===== config.mk =====
export PLATFORM = asap7
export DESIGN_NAME = sub_dec8bit_pipe
export DESIGN_NICKNAME = d
export VERILOG_FILES = /design/src/rtl/sub_dec8bit_pipe.sv
export SDC_FILE = /design/constraint.sdc
export NUM_CORES = 1
export LEC_CHECK = 0
export ABC_AREA = 0
export BUFFER_PORTS_ARGS = -buffer_cell BUFx3_ASAP7_75t_R
export CAP_MARGIN = 15
export CORE_ASPECT_RATIO = 0.75
export CORE_MARGIN = 1
export CORE_UTILIZATION = 45
export CORNER = BC
export CTS_BUF_LIST = BUFx2_ASAP7_75t_R BUFx4_ASAP7_75t_R BUFx8_ASAP7_75t_R
export CTS_CLUSTER_SIZE = 25
export DETAILED_ROUTE_END_ITERATION = 8
export PLACE_DENSITY = 0.68
export SLEW_MARGIN = 5
export SYNTH_ARGS = -nofsm -noshare
export SYNTH_HDL_FRONTEND = slang
export SYNTH_SLANG_ARGS = --single-unit

===== constraint.sdc =====
# times in ps, capacitances in fF
create_clock -name clk -period 131 [get_ports clk]
set_input_delay 13.1 -clock clk [delete_from_list [all_inputs] [get_ports clk]]
set_output_delay 13.1 -clock clk [all_outputs]
set_load 1 [all_outputs]

===== src/rtl/sub_dec8bit_pipe.sv =====
// 8-bit subtractor D = A - B - Bin, built as A + ~B + ~Bin on a three-stage
// Kogge-Stone prefix pipeline with valid/ready flow control and a flush input.
module sub_dec8bit_pipe (
    input  logic       clk,
    input  logic       rst_n,
    input  logic       flush,
    input  logic       in_valid,
    output logic       in_ready,
    input  logic [7:0] A,
    input  logic [7:0] B,
    input  logic       Bin,
    output logic       out_valid,
    input  logic       out_ready,
    output logic [7:0] D,
    output logic       Bout,
    output logic       busy
);

    logic       en;
    logic       v1_reg, v2_reg, v3_reg;
    logic [7:0] p1_reg, g1_reg;
    logic       c0_reg;
    logic [8:0] gs2_reg, ps2_reg;
    logic [7:0] p2_reg;
    logic [7:0] d_reg;
    logic       bout_reg;

    // Prefix network over 9 positions: position 0 carries c0 (g = c0, p = 0),
    // position i+1 carries bit i. Level gl has span 1 << gl.
    logic [3:0][8:0] src_g, src_p, dst_g;
    logic [2:0][8:0] dst_p;

    assign src_g[0] = {g1_reg, c0_reg};
    assign src_p[0] = {p1_reg, 1'b0};
    assign src_g[1] = dst_g[0];
    assign src_p[1] = dst_p[0];
    assign src_g[2] = gs2_reg;
    assign src_p[2] = ps2_reg;
    assign src_g[3] = dst_g[2];
    assign src_p[3] = dst_p[2];

    genvar gl, gi;
    generate
        for (gl = 0; gl < 4; gl++) begin : g_level
            for (gi = 0; gi < 9; gi++) begin : g_node
                logic g_lo, p_lo;
                // Positions below the span combine with the identity pair (g=0, p=1).
                if (gi >= (1 << gl)) begin : g_span
                    assign g_lo = src_g[gl][gi - (1 << gl)];
                    assign p_lo = src_p[gl][gi - (1 << gl)];
                end else begin : g_ident
                    assign g_lo = 1'b0;
                    assign p_lo = 1'b1;
                end
                assign dst_g[gl][gi] = src_g[gl][gi] | (src_p[gl][gi] & g_lo);
                if (gl < 3) begin : g_prop
                    assign dst_p[gl][gi] = src_p[gl][gi] & p_lo;
                end
            end
        end
    endgenerate

    assign en        = !v3_reg || out_ready;
    assign in_ready  = en;
    assign out_valid = v3_reg;
    assign D         = d_reg;
    assign Bout      = bout_reg;
    assign busy      = v1_reg | v2_reg | v3_reg;

    always_ff @(posedge clk or negedge rst_n) begin
        if (!rst_n) begin
            v1_reg   <= 1'b0;
            v2_reg   <= 1'b0;
            v3_reg   <= 1'b0;
            p1_reg   <= '0;
            g1_reg   <= '0;
            c0_reg   <= 1'b0;
            gs2_reg  <= '0;
            ps2_reg  <= '0;
            p2_reg   <= '0;
            d_reg    <= '0;
            bout_reg <= 1'b0;
        end else begin
            if (en) begin
                v1_reg   <= in_valid;
                p1_reg   <= ~(A ^ B);
                g1_reg   <= A & ~B;
                c0_reg   <= ~Bin;
                v2_reg   <= v1_reg;
                gs2_reg  <= dst_g[1];
                ps2_reg  <= dst_p[1];
                p2_reg   <= p1_reg;
                v3_reg   <= v2_reg;
                // dst_g[3][i] is the carry into bit i; bit 8 is the carry-out.
                d_reg    <= p2_reg ^ dst_g[3][7:0];
                bout_reg <= ~dst_g[3][8];
            end
            if (flush) begin
                v1_reg <= 1'b0;
                v2_reg <= 1'b0;
                v3_reg <= 1'b0;
            end
        end
    end

endmodule

## Word level (Yosys, flattened, before mapping)

Cells that the tools add are included.
Widths: inputs -> output; s select.

- Bits in registers: 51
- Input bits: 22
- Output and inout bits: 12
- Word-level logic and storage cells: 84

- Multiplexer cells: 6
- Bitwise logic cells: 64
- Reductions and logical operators: 3

Operators with widths:

| kind | number |
|---|---|
| $and 1x1->1 | 34 |
| $or 1x1->1 | 23 |
| $not 8->8 | 2 |
| $xor 8x8->8 | 2 |
| $and 8x8->8 | 1 |
| $mux 1 | 6 |
| $not 1->1 | 2 |
| $reduce_bool 2->1 | 1 |
| $logic_not 1->1 | 1 |
| $logic_or 1x1->1 | 1 |

## Depth between registers and ports, before layout

Gate-level depths: netlist (run 1).

- Depth in word-level cells: 4
- Depth in mapped cells: 5
- Gate-level depth less buffers: 4

## Worst setup path before layout (run 1)

Ideal clock, no wire load.

- Path kind: flip-flop to flip-flop
- Start: reg v3_reg (netlist: out_valid)
- End: reg gs2_reg[7]
- Setup time: 15.1 ps
- Data arrival time: 127.0 ps
- Required time: 115.9 ps
- Slack: -11.0 ps
- Stages on the path, launching flop included: 6
- Path buffers: 1
- Clock period less this slack: 142.0 ps
- Path through: DFFASRHQNx1 > NOR2x2 > INVx3 > BUFx6f > OA211x2 > AOI21x1

- Word-level cells in the longest chain between the ends: 2

Ends and longest elaborated chain:

| element | RTL line | RTL |
|---|---|---|
| start, declared | 20 | `logic v1_reg, v2_reg, v3_reg;` |
| start signal, assigned | 93 | `v3_reg <= v2_reg;` |
| $logic_not 1->1 | 63 | `assign en = !v3_reg \|\| out_ready;` |
| $logic_or 1x1->1 | 63 |  |
| end signal, assigned | 90 | `gs2_reg <= dst_g[1];` |
| end, declared | 23 | `logic [8:0] gs2_reg, ps2_reg;` |

Every way passes these cells.
A chain may end at the register's enable or synchronous reset.

## Worst setup path in the final report (run 1)

- Start: reg v3_reg (netlist: out_valid)
- End: out in_ready

- Word-level cells in the longest chain between the ends: 2

Ends and longest elaborated chain:

| element | RTL line | RTL |
|---|---|---|
| $logic_not 1->1 | 63 |  |
| $logic_or 1x1->1 | 63 |  |
| end, declared | 8 | `output logic in_ready,` |

Every way passes these cells.

==> results by group, run 1 <==
Detailed routing
  – Detailed Route WL: 700 um
  – Iteration-0 DRC Markers: 81
  – Routed via count: 2,625
  – DR DRC count: 0
  – Antenna-violating nets left: 0
  – Vias/cell: 5.90
  – TritonRoute pass-1 iters: 3
  – Routed wire per std cell: 1.57 um

Placed design
  – Routability cong.: 0.530
  – I/O Buffers: 33
  – Placement Cell Area: 43.8 um2
  – Post-detail-place hpwl: 419 um

Finish
  – Reg area: 19.3 um2
  – Design Area, Final: 52.2 um2
  – Share of post-route cells with drive strength above 1: 53.7%
  – Nets@finish: 410
  – Layout area overhead: 44.3%
  – # fillers: 369
  – Multi-input gate area in the final layout: 15.7 um2
  – Ant. Diodes: 0
  – Flip-flop count of the largest register after layout: 9
  – Utilization after layout: 67.0%

Min path
  – Hold Path Sink: g1_reg[7]
  – Hold Path Origin: A[7]
  – Worst min path class: input pin to flop
  – Hold Path Stages: 5

Clock tree
  – Cts bufs inserted: 5
  – Later-pin clock latency in the skew report: 41 ps
  – CTS H-tree depth: 2
  – CTS sink count: 51
  – Clock Pin Slew Worst Setup and Hold Paths: 33 ps
  – Max Buffers Root-to-Sink: 2
  – CTS root buffer: BUFx2
  – TritonCTS clock tree: done

Setup path
  – R2R Setup Slk: -31 ps
  – Reg2reg end: g1_reg[4]
  – CP startpoint kind: flop
  – Crit. End Element: output port
  – Data arrival time of the critical path: 150 ps
  – Data required, critical path: 118 ps
  – Reg2reg start: out_valid
  – Reg2reg path depth: 6
  – Setup CP Type: flop to output port
  – Crit path launch: out_valid
  – Worst Path Max Fanout: 5

Power
  – VDD IR max: 0.0135 V
  – Power Density: 26,500 nW/um2
  – LEAKAGE: 0.0313 uW

Synth
  – Top cell type by total area after synthesis: DFFASRHQNx1
  – Mapped Cells: 219
  – Syn Area/Cell: 0.165 um2
  – Synth top area share: 53.4%
  – Number of synthesized register bits: 51
  – Mapped cell area: 36.2 um2
  – Post-synthesis async set-or-reset flop share: 100%
  – Top post-synthesis cells by count: DFFASRHQNx1 (51), AND2x2 (20), AOI21x1 (20), OA21x2 (20), INVx1 (19)
  – Top-count cell post-synth: DFFASRHQNx1
  – Count of cell types in the netlist: 24
  – Number of synthesis warnings: 1
  – Post-synthesis sequential area ratio: 53.4%
  – Synth area leaders: DFFASRHQNx1 (53%), AOI21x1 (6.4%), OA21x2 (5.6%), AND2x2 (4.8%), OAI21x1 (3.5%)
  – Post-synth top flop: DFFASRHQNx1

STA
  – Slew @ Worst Pin: 89.1 ps
  – Final Hold Fails: 0
  – Rel. slew slack: 72.2%
  – RSZ-0062 raised after global routing: yes
  – Count of final setup violators: 54
  – Final Critical Period: 163 ps
  – Slew Viols, Final: 0
  – Final worst slack: -31.8 ps
  – Final Cycle Share: 124%
  – Final Skew: 4.07 ps
  – Max Clk Rate: 6.14 GHz

Floorplanning
  – CORE AREA: 78.0 um2
  – Std-Cell Rows: 28
  – Die Ht: 9.77 um
  – Die Wd: 12.4 um
  – Die ar.: 121 um2
  – Initial Util: 46.4%
  – Num ports: 34

Outcome
  – Failing checks: setup timing
  – Status: finished, violations left

Global route
  – Global-route usage over all layers: 7.62%
  – Number of global-route vias before repair: 2,536
  – First-pass GRT wire length: 1200 um
  – Largest net degree at the start of global routing: 36
  – Global route total overflow: 0

Flow run
  – Max Cap Violations: 0
==> worst max-delay path, cell delays in order, from the launching register on <==
cell and delay [ps]:
DFFASRHQNx1 51, BUFx6f 18, NOR2x2 14, INVx5 9, BUFx6f 13
==> worst max-delay path by stage <==
stage,to,slack [ps],cells past startpoint
5_1_grt,in_ready,-38,4
3_3_place_gp,gs2_reg[7],-18,4
3_5_place_dp,gs2_reg[6],-22,4
4_1_cts,in_ready,-32,4
2_1_floorplan,gs2_reg[7],-11,5
6_report,in_ready,-32,4
==> layout make-up <==
cell class                 count  area share, %
clock buffer                   6           1.03
clock inverter                 2          0.251
inverter                      20           1.84
multi-input combinational    138           30.1
sequential                    51           37.0
tap                           56           3.13
tie                           51           4.27
timing repair buffer         119           21.9
timing repair inverter         2          0.447
==> placed cells by master, fill, tap and decap left out, types with 2 or more instances in the layout <==
cell / instances
AND2x2: 13
OAI22x1: 2
BUFx2: 49
AO21x1: 9
BUFx12f: 3
TIEHIx1: 51
NAND2x1: 4
OR3x1: 10
OR2x2: 7
XNOR2x2: 8
INVx6: 2
AND2x4: 7
NAND2x2: 5
DFFASRHQNx1: 51
BUFx3: 51
INVx1: 18
OAI21x1: 11
OA21x2: 20
INVx3: 2
AOI21x1: 20
XOR2x2: 8
BUFx6f: 19
NOR2x2: 2
OA211x2: 8
OR4x1: 2
==> per-stage QoR <==
stage	setup slack, ps	hold slack, ps	instances	setup TNS [ps]	total power, uW
after floorplan	-11.0	-3.80	269	-304	922
after global placement	-18.2	19.8	369	-358	1050
after detailed placement	-22.5	20.0	369	-504	1050
after CTS	-32.2	0.242	445	-1215	1380
after global routing	-38.4	0.239	445	-1496	1430
final	-31.8	1.60	445	-1220	1380
==> power by group <==
part	internal (uW)	switching, uW	total [uW]
logic	286	176	463
registers	575	66.8	641
clock network	94.1	186	280
==> timing repair <==
action / 4_1_cts / 5_1_grt
gates cloned: 8 / 0
resized for setup: 46 / 17
setup buffers: 18 / 3
hold buffers: 43 / 1
pin swaps: 17 / 12
hold endpoints to repair: 71 / 1
setup endpoints to repair: 54 / 54
==> logic make-up after synthesis <==
group / count (synthesis) / synth area share (%)
compound gates: 71 / 21.7
flops: 51 / 53.4
simple gates: 50 / 12.3
buf+inv: 30 / 5.36
xor+xnor: 16 / 7.09
other cells: 1 / 0.121
==> layer usage <==
| metal | vias up | GRT usage (%) | wire [um] | part of all wire, % |
|---|---|---|---|---|
| M3 | 119 | 15.5 | 356 | 51 |
| M1 | 1010 | - | - | - |
| M2 | 1482 | 17.9 | 272 | 39 |
| M5 | 0 | 1.40 | 12 | 1.7 |
| M6 | 0 | 0 | 0 | 0 |
| M4 | 14 | 2.35 | 58 | 8.3 |
| M7 | - | 0 | 0 | 0 |
Note: power is estimated with default switching activity, not from simulation.
==> run 2, diff against run 1 <==
SKIP_CTS_REPAIR_TIMING = 1   (was unset)
==> run 2 against run 1 <==
  * The flow still finishes with violations (setup timing)
  * Combinational power fell by 1%
  * Worst setup slack got worse by 1.4 ps
  * Via count fell by 3.2%
  * Wire length fell by 7.9%
  * Clock skew rose by 0.42 ps
  * Critical path depth fell by 1
  * Critical path type unchanged
  * Largest cell class unchanged
  * Highest routed layer unchanged
==> results by group, run 2 (synthesis results as in run 1) <==
Outcome
  – Status: finished, violations left (unchanged)
  – Failing checks: setup timing (unchanged)

Min path
  – Hold Path Stages: 5 (unchanged)
  – Hold Path Sink: g1_reg[7] (unchanged)
  – Worst min path class: input pin to flop (unchanged)
  – Hold Path Origin: A[7] (unchanged)

Global route
  – Global-route usage over all layers: 6.10% (was 7.62%)
  – Number of global-route vias before repair: 2,137 (was 2,536)
  – Largest net degree at the start of global routing: 52 (was 36)
  – Global route total overflow: 0 (unchanged)
  – First-pass GRT wire length: 965 um (was 1200 um)

STA
  – Final worst slack: -33.2 ps (was -31.8 ps)
  – Final Hold Fails: 0 (unchanged)
  – Rel. slew slack: 67.3% (was 72.2%)
  – Count of final setup violators: 54 (unchanged)
  – Slew Viols, Final: 0 (unchanged)
  – Final Cycle Share: 125% (was 124%)
  – Final Skew: 4.49 ps (was 4.07 ps)
  – Final Critical Period: 164 ps (was 163 ps)
  – RSZ-0062 raised after global routing: yes (unchanged)
  – Slew @ Worst Pin: 105 ps (was 89.1 ps)
  – Max Clk Rate: 6.09 GHz (was 6.14 GHz)

Setup path
  – R2R Setup Slk: -33 ps (was -31 ps)
  – Reg2reg start: out_valid (unchanged)
  – Crit path launch: out_valid (unchanged)
  – CP startpoint kind: flop (unchanged)
  – Reg2reg path depth: 5 (was 6)
  – Reg2reg end: ps2_reg[8] (was g1_reg[4])
  – Data required, critical path: 118 ps (about the same)
  – Crit. End Element: output port (unchanged)
  – Data arrival time of the critical path: 151 ps (was 150 ps)
  – Setup CP Type: flop to output port (unchanged)
  – Worst Path Max Fanout: 7 (was 5)

Floorplanning
  – Die Ht: 9.77 um (unchanged)
  – Die Wd: 12.4 um (unchanged)
  – Initial Util: 46.4% (unchanged)
  – Die ar.: 121 um2 (unchanged)
  – Num ports: 34 (unchanged)
  – Std-Cell Rows: 28 (unchanged)
  – CORE AREA: 78.0 um2 (unchanged)

Detailed routing
  – TritonRoute pass-1 iters: 3 (unchanged)
  – Iteration-0 DRC Markers: 45 (was 81)
  – Detailed Route WL: 645 um (was 700 um)
  – DR DRC count: 0 (unchanged)
  – Antenna-violating nets left: 0 (unchanged)
  – Routed wire per std cell: 1.48 um (was 1.57 um)
  – Routed via count: 2,541 (was 2,625)
  – Vias/cell: 5.81 (was 5.90)

Finish
  – Ant. Diodes: 0 (unchanged)
  – Share of post-route cells with drive strength above 1: 51.7% (was 53.7%)
  – Most frequent cells in the layout: DFFASRHQNx1 (51), TIEHIx1 (51), BUFx2 (50), BUFx3 (48) (was DFFASRHQNx1 (51), TIEHIx1 (51), BUFx3 (51), BUFx2 (49))
  – Design Area, Final: 50.7 um2 (was 52.2 um2)
  – Nets@finish: 402 (was 410)
  – Non-Filler Instances: 437 (was 445)
  – Utilization after layout: 65.0% (was 67.0%)
  – Flip-flop count of the largest register after layout: 9 (unchanged)
  – Layout area overhead: 40.1% (was 44.3%)

Power
  – LEAKAGE: 0.0295 uW (was 0.0313 uW)
  – Power Density: 27,100 nW/um2 (was 26,500 nW/um2)
  – Clock power frac: 20.4% (was 20.2%)
  – Total power draw: 1370 uW (was 1380 uW)
  – VDD IR max: 0.0109 V (was 0.0135 V)
  – Switching Fraction: 30.7% (was 31.0%)
  – P_sw: 422 uW (was 429 uW)
  – Reg power frac: 46.3% (about the same)
  – Int Power: 953 uW (was 955 uW)
  – Logic pwr share: 33.3% (was 33.4%)

Placed design
  – Dpl cells: 369 (unchanged)
  – Placement Cell Area: 43.8 um2 (unchanged)
  – Pre-CTS WS: -22.5 ps (unchanged)
  – I/O Buffers: 33 (unchanged)
  – Post-detail-place hpwl: 419 um (unchanged)
  – Routability cong.: 0.530 (unchanged)

Clock tree
  – TritonCTS clock tree: done (unchanged)
  – Later-pin clock latency in the skew report: 42 ps (was 41 ps)
  – Cts bufs inserted: 5 (unchanged)
  – CTS root buffer: BUFx2 (unchanged)
  – Max Buffers Root-to-Sink: 2 (unchanged)
  – CTS sink count: 51 (unchanged)
  – CTS H-tree depth: 2 (unchanged)
  – Clock Pin Slew Worst Setup and Hold Paths: 34 ps (was 33 ps)

Flow run
  – Max Cap Violations: 0 (unchanged)
[run 2: how the worst max path moves through the flow]
stage                 endpoint  slack (ps)  cells past startpoint
global route              busy         -39                      4
floorplan           gs2_reg[7]         -11                      5
CTS                   in_ready         -46                      3
detailed placement  gs2_reg[6]         -22                      4
finish                in_ready         -33                      3
global placement    gs2_reg[7]         -18                      4
[run 2: layout make-up]
| cell class | instances | area [um2] |
|---|---|---|
| fill | 394 | 27.3 |
| clock buffer | 6 | 0.539 |
| clock inverter | 2 | 0.131 |
| timing repair buffer | 112 | 10.5 |
| inverter | 20 | 0.933 |
| tie | 51 | 2.23 |
| tap | 56 | 1.63 |
| timing repair inverter | 2 | 0.262 |
| multi-input combinational | 137 | 15.2 |
| sequential | 51 | 19.3 |
[run 2: critical path, stage by stage, from the launching register on]
cell         delay (ps)
DFFASRHQNx1          55
NOR2x2               24
INVx5                12
BUFx3                16
[run 2: power groups by stage]
stage          logic [uW]  clock network (uW)  registers [uW]
2_1_floorplan         274                   0             647
3_5_place_dp          402                   0             652
3_3_place_gp          399                   0             650
4_1_cts               403                 285             637
5_1_grt               480                 298             643
6_report              458                 280             636
[run 2: per-stage QoR]
| stage | TNS (ps) | hold WS [ps] |
|---|---|---|
| floorplan | -304 | -3.80 |
| global route | -1401 | 0.239 |
| finish | -1164 | 1.50 |
| detailed placement | -504 | 20.0 |
| global placement | -358 | 19.8 |
| CTS | -909 | -29.1 |
[run 2: per-layer routing]
layer	up-vias	wire length, um	track usage (%)
M1	993	-	-
M2	1425	265	15.2
M6	0	0	0
M4	16	47	2.69
M5	0	12	1.54
M7	-	0	0
M3	107	320	10.8
==> run 3, diff against run 2 <==
PLACE_DENSITY = 0.76   (was 0.68)
==> run 3 against run 2 <==
  * The flow still finishes with violations (setup timing)
  * First-iteration DRC count up 49%
  * Final cell count down 1.4%
  * Via count is 1.2% lower
  * Total power shrank 3.0%
  * Global-route usage decreased by 0.052 points
  * Flip-flop and latch count did not move
  * Critical path depth increased by 1
  * Wire length shrank 1.7%
  * Clock-buffer cell count did not move
  * Sequential power hardly changed
  * Final area fell by 3.9%
==> results by group, run 3 (synthesis results as in run 1) <==
Outcome
  – Status: finished, violations left (unchanged)
  – Failing checks: setup timing (unchanged)

Floorplanning
  – CORE AREA: 78.0 um2 (unchanged)
  – Die Ht: 9.77 um (unchanged)
  – Initial Util: 46.4% (unchanged)
  – Die ar.: 121 um2 (unchanged)
  – Die Wd: 12.4 um (unchanged)
  – Num ports: 34 (unchanged)
  – Std-Cell Rows: 28 (unchanged)

Clock tree
  – CTS sink count: 51 (unchanged)
  – Cts bufs inserted: 5 (unchanged)
  – Clock Pin Slew Worst Setup and Hold Paths: 33 ps (was 34 ps)
  – CTS root buffer: BUFx2 (unchanged)
  – Max Buffers Root-to-Sink: 2 (unchanged)
  – Later-pin clock latency in the skew report: 42 ps (about the same)
  – CTS H-tree depth: 2 (unchanged)
  – TritonCTS clock tree: done (unchanged)

STA
  – Fin Setup TNS: -1005 ps (was -1164 ps)
  – Final Skew: 4.13 ps (was 4.49 ps)
  – Final worst slack: -35.0 ps (was -33.2 ps)
  – Final Critical Period: 166 ps (was 164 ps)
  – Final Cycle Share: 127% (was 125%)
  – Final Hold Fails: 0 (unchanged)
  – Count of final setup violators: 54 (unchanged)
  – Rel. slew slack: 73.1% (was 67.3%)
  – RSZ-0062 raised after global routing: yes (unchanged)
  – Max Clk Rate: 6.03 GHz (was 6.09 GHz)
  – Hold_ws: 4.86 ps (was 1.50 ps)
  – Slew Viols, Final: 0 (unchanged)
  – Slew @ Worst Pin: 86.2 ps (was 105 ps)

Setup path
  – Worst-path cell chain: NOR2x2, INVx5, BUFx3, BUFx3 (was NOR2x2, INVx5, BUFx3)
  – Crit path buffers/inverters: 3 (was 2)
  – Reg2reg end: ps2_reg[8] (unchanged)
  – Reg2reg path depth: 5 (unchanged)
  – Data required, critical path: 118 ps (about the same)
  – Crit. End Element: output port (unchanged)
  – Delay-heaviest family, CP: flip-flops (unchanged)
  – CP startpoint kind: flop (unchanged)
  – Worst Path Max Fanout: 4 (was 7)
  – Crit-path most repeated cell: BUFx3
  – Reg2reg start: out_valid (unchanged)
  – Setup CP Type: flop to output port (unchanged)
  – Crit path largest cell delay: 55 ps (about the same)
  – R2R Setup Slk: -33 ps (about the same)
  – Data arrival time of the critical path: 153 ps (was 151 ps)
  – Crit path max-delay cell type: DFFASRHQNx1 (unchanged)

Finish
  – # fillers: 401 (was 394)
  – Most frequent cells in the layout: BUFx3 (57), BUFx2 (52), DFFASRHQNx1 (51), TIEHIx1 (51) (was DFFASRHQNx1 (51), TIEHIx1 (51), BUFx2 (50), BUFx3 (48))
  – Utilization after layout: 62.5% (was 65.0%)
  – Share of post-route cells with drive strength above 1: 50.7% (was 51.7%)
  – Reg area: 19.3 um2 (unchanged)
  – Ant. Diodes: 0 (unchanged)
  – Non-Filler Instances: 431 (was 437)
  – Nets@finish: 396 (was 402)
  – Multi-input gate area in the final layout: 14.9 um2 (was 15.2 um2)
  – Flip-flop count of the largest register after layout: 9 (unchanged)
  – Layout area overhead: 34.6% (was 40.1%)
  – Commonest non-fill, non-tap cell in the layout: BUFx3

Detailed routing
  – DR DRC count: 0 (unchanged)
  – Iteration-0 DRC Markers: 67 (was 45)
  – M3 WL: 294 um (was 320 um)
  – Vias/cell: 5.82 (was 5.81)
  – Wl on M2: 255 um (was 265 um)
  – TritonRoute pass-1 iters: 2 (was 3)
  – Routed wire per std cell: 1.47 um (was 1.48 um)
  – Detailed Route WL: 634 um (was 645 um)
  – Routed wl M4: 64 um (was 47 um)
  – Routed via count: 2,510 (was 2,541)
  – Antenna-violating nets left: 0 (unchanged)

Placed design
  – Routability cong.: 0.530 (about the same)
  – I/O Buffers: 33 (unchanged)
  – Post-detail-place hpwl: 415 um (was 419 um)
  – Dpl cells: 372 (was 369)
  – Pre-CTS WS: -20.1 ps (was -22.5 ps)

Min path
  – Hold Path Sink: v1_reg (was g1_reg[7])
  – Hold Path Stages: 5 (unchanged)
  – Worst min path class: input pin to flop (unchanged)
  – Hold Path Origin: in_valid (was A[7])

Global route
  – First-pass GRT wire length: 962 um (was 965 um)
  – Largest net degree at the start of global routing: 52 (unchanged)
  – Number of global-route vias before repair: 2,135 (was 2,137)
  – Global route total overflow: 0 (unchanged)
  – Global-route usage over all layers: 6.05% (was 6.10%)

Power
  – Power Density: 27,400 nW/um2 (was 27,100 nW/um2)
  – VDD IR max: 0.0109 V (about the same)
  – LEAKAGE: 0.0253 uW (was 0.0295 uW)

Flow run
  – Max Cap Violations: 0 (unchanged)
==> run 3: worst min-delay path: cells and delay by family <==
kind / cells / cell delay [ps]
buf+inv: 3 / 34
compound gates: 1 / 7
simple gates: 1 / 9
==> run 3: how the worst max path moves through the flow <==
stage / startpoint / cells past startpoint / end
floorplan: out_valid / 5 / gs2_reg[7]
global placement: out_valid / 4 / gs2_reg[8]
detailed placement: out_valid / 4 / gs2_reg[6]
CTS: out_valid / 4 / in_ready
global route: out_valid / 4 / busy
finish: out_valid / 4 / in_ready
==> run 3: cell type report <==
cell class,instances,area share (%)
tie cells,51,4.58
multi-input cells,137,30.5
flip-flops and latches,51,39.7
well taps,56,3.35
clock buffers,6,0.898
repair buffers,107,18.6
clock inverters,2,0.299
inverters,20,1.94
repair inverters,1,0.180
==> run 3: metal layers <==
metal	vias up	GRT usage, %	part of all wire [%]
M7	-	0	0
M6	0	0	0
M5	0	1.81	3.0
M4	24	2.59	10
M3	138	10.4	46
M2	1367	15.3	40
M1	981	-	-
==> run 3: stage by stage <==
step	total power (uW)	instance area [um2]
final	1330	48.7
after global routing	1380	48.7
after CTS	1300	44.7
after global placement	1050	44.1
after detailed placement	1060	44.1
after floorplan	922	38.4
==> run 3: power by group <==
part           internal, uW  switching (uW)
Sequential              575            62.3
Clock                  71.0             188
Combinational           269             169
Total                   915             419
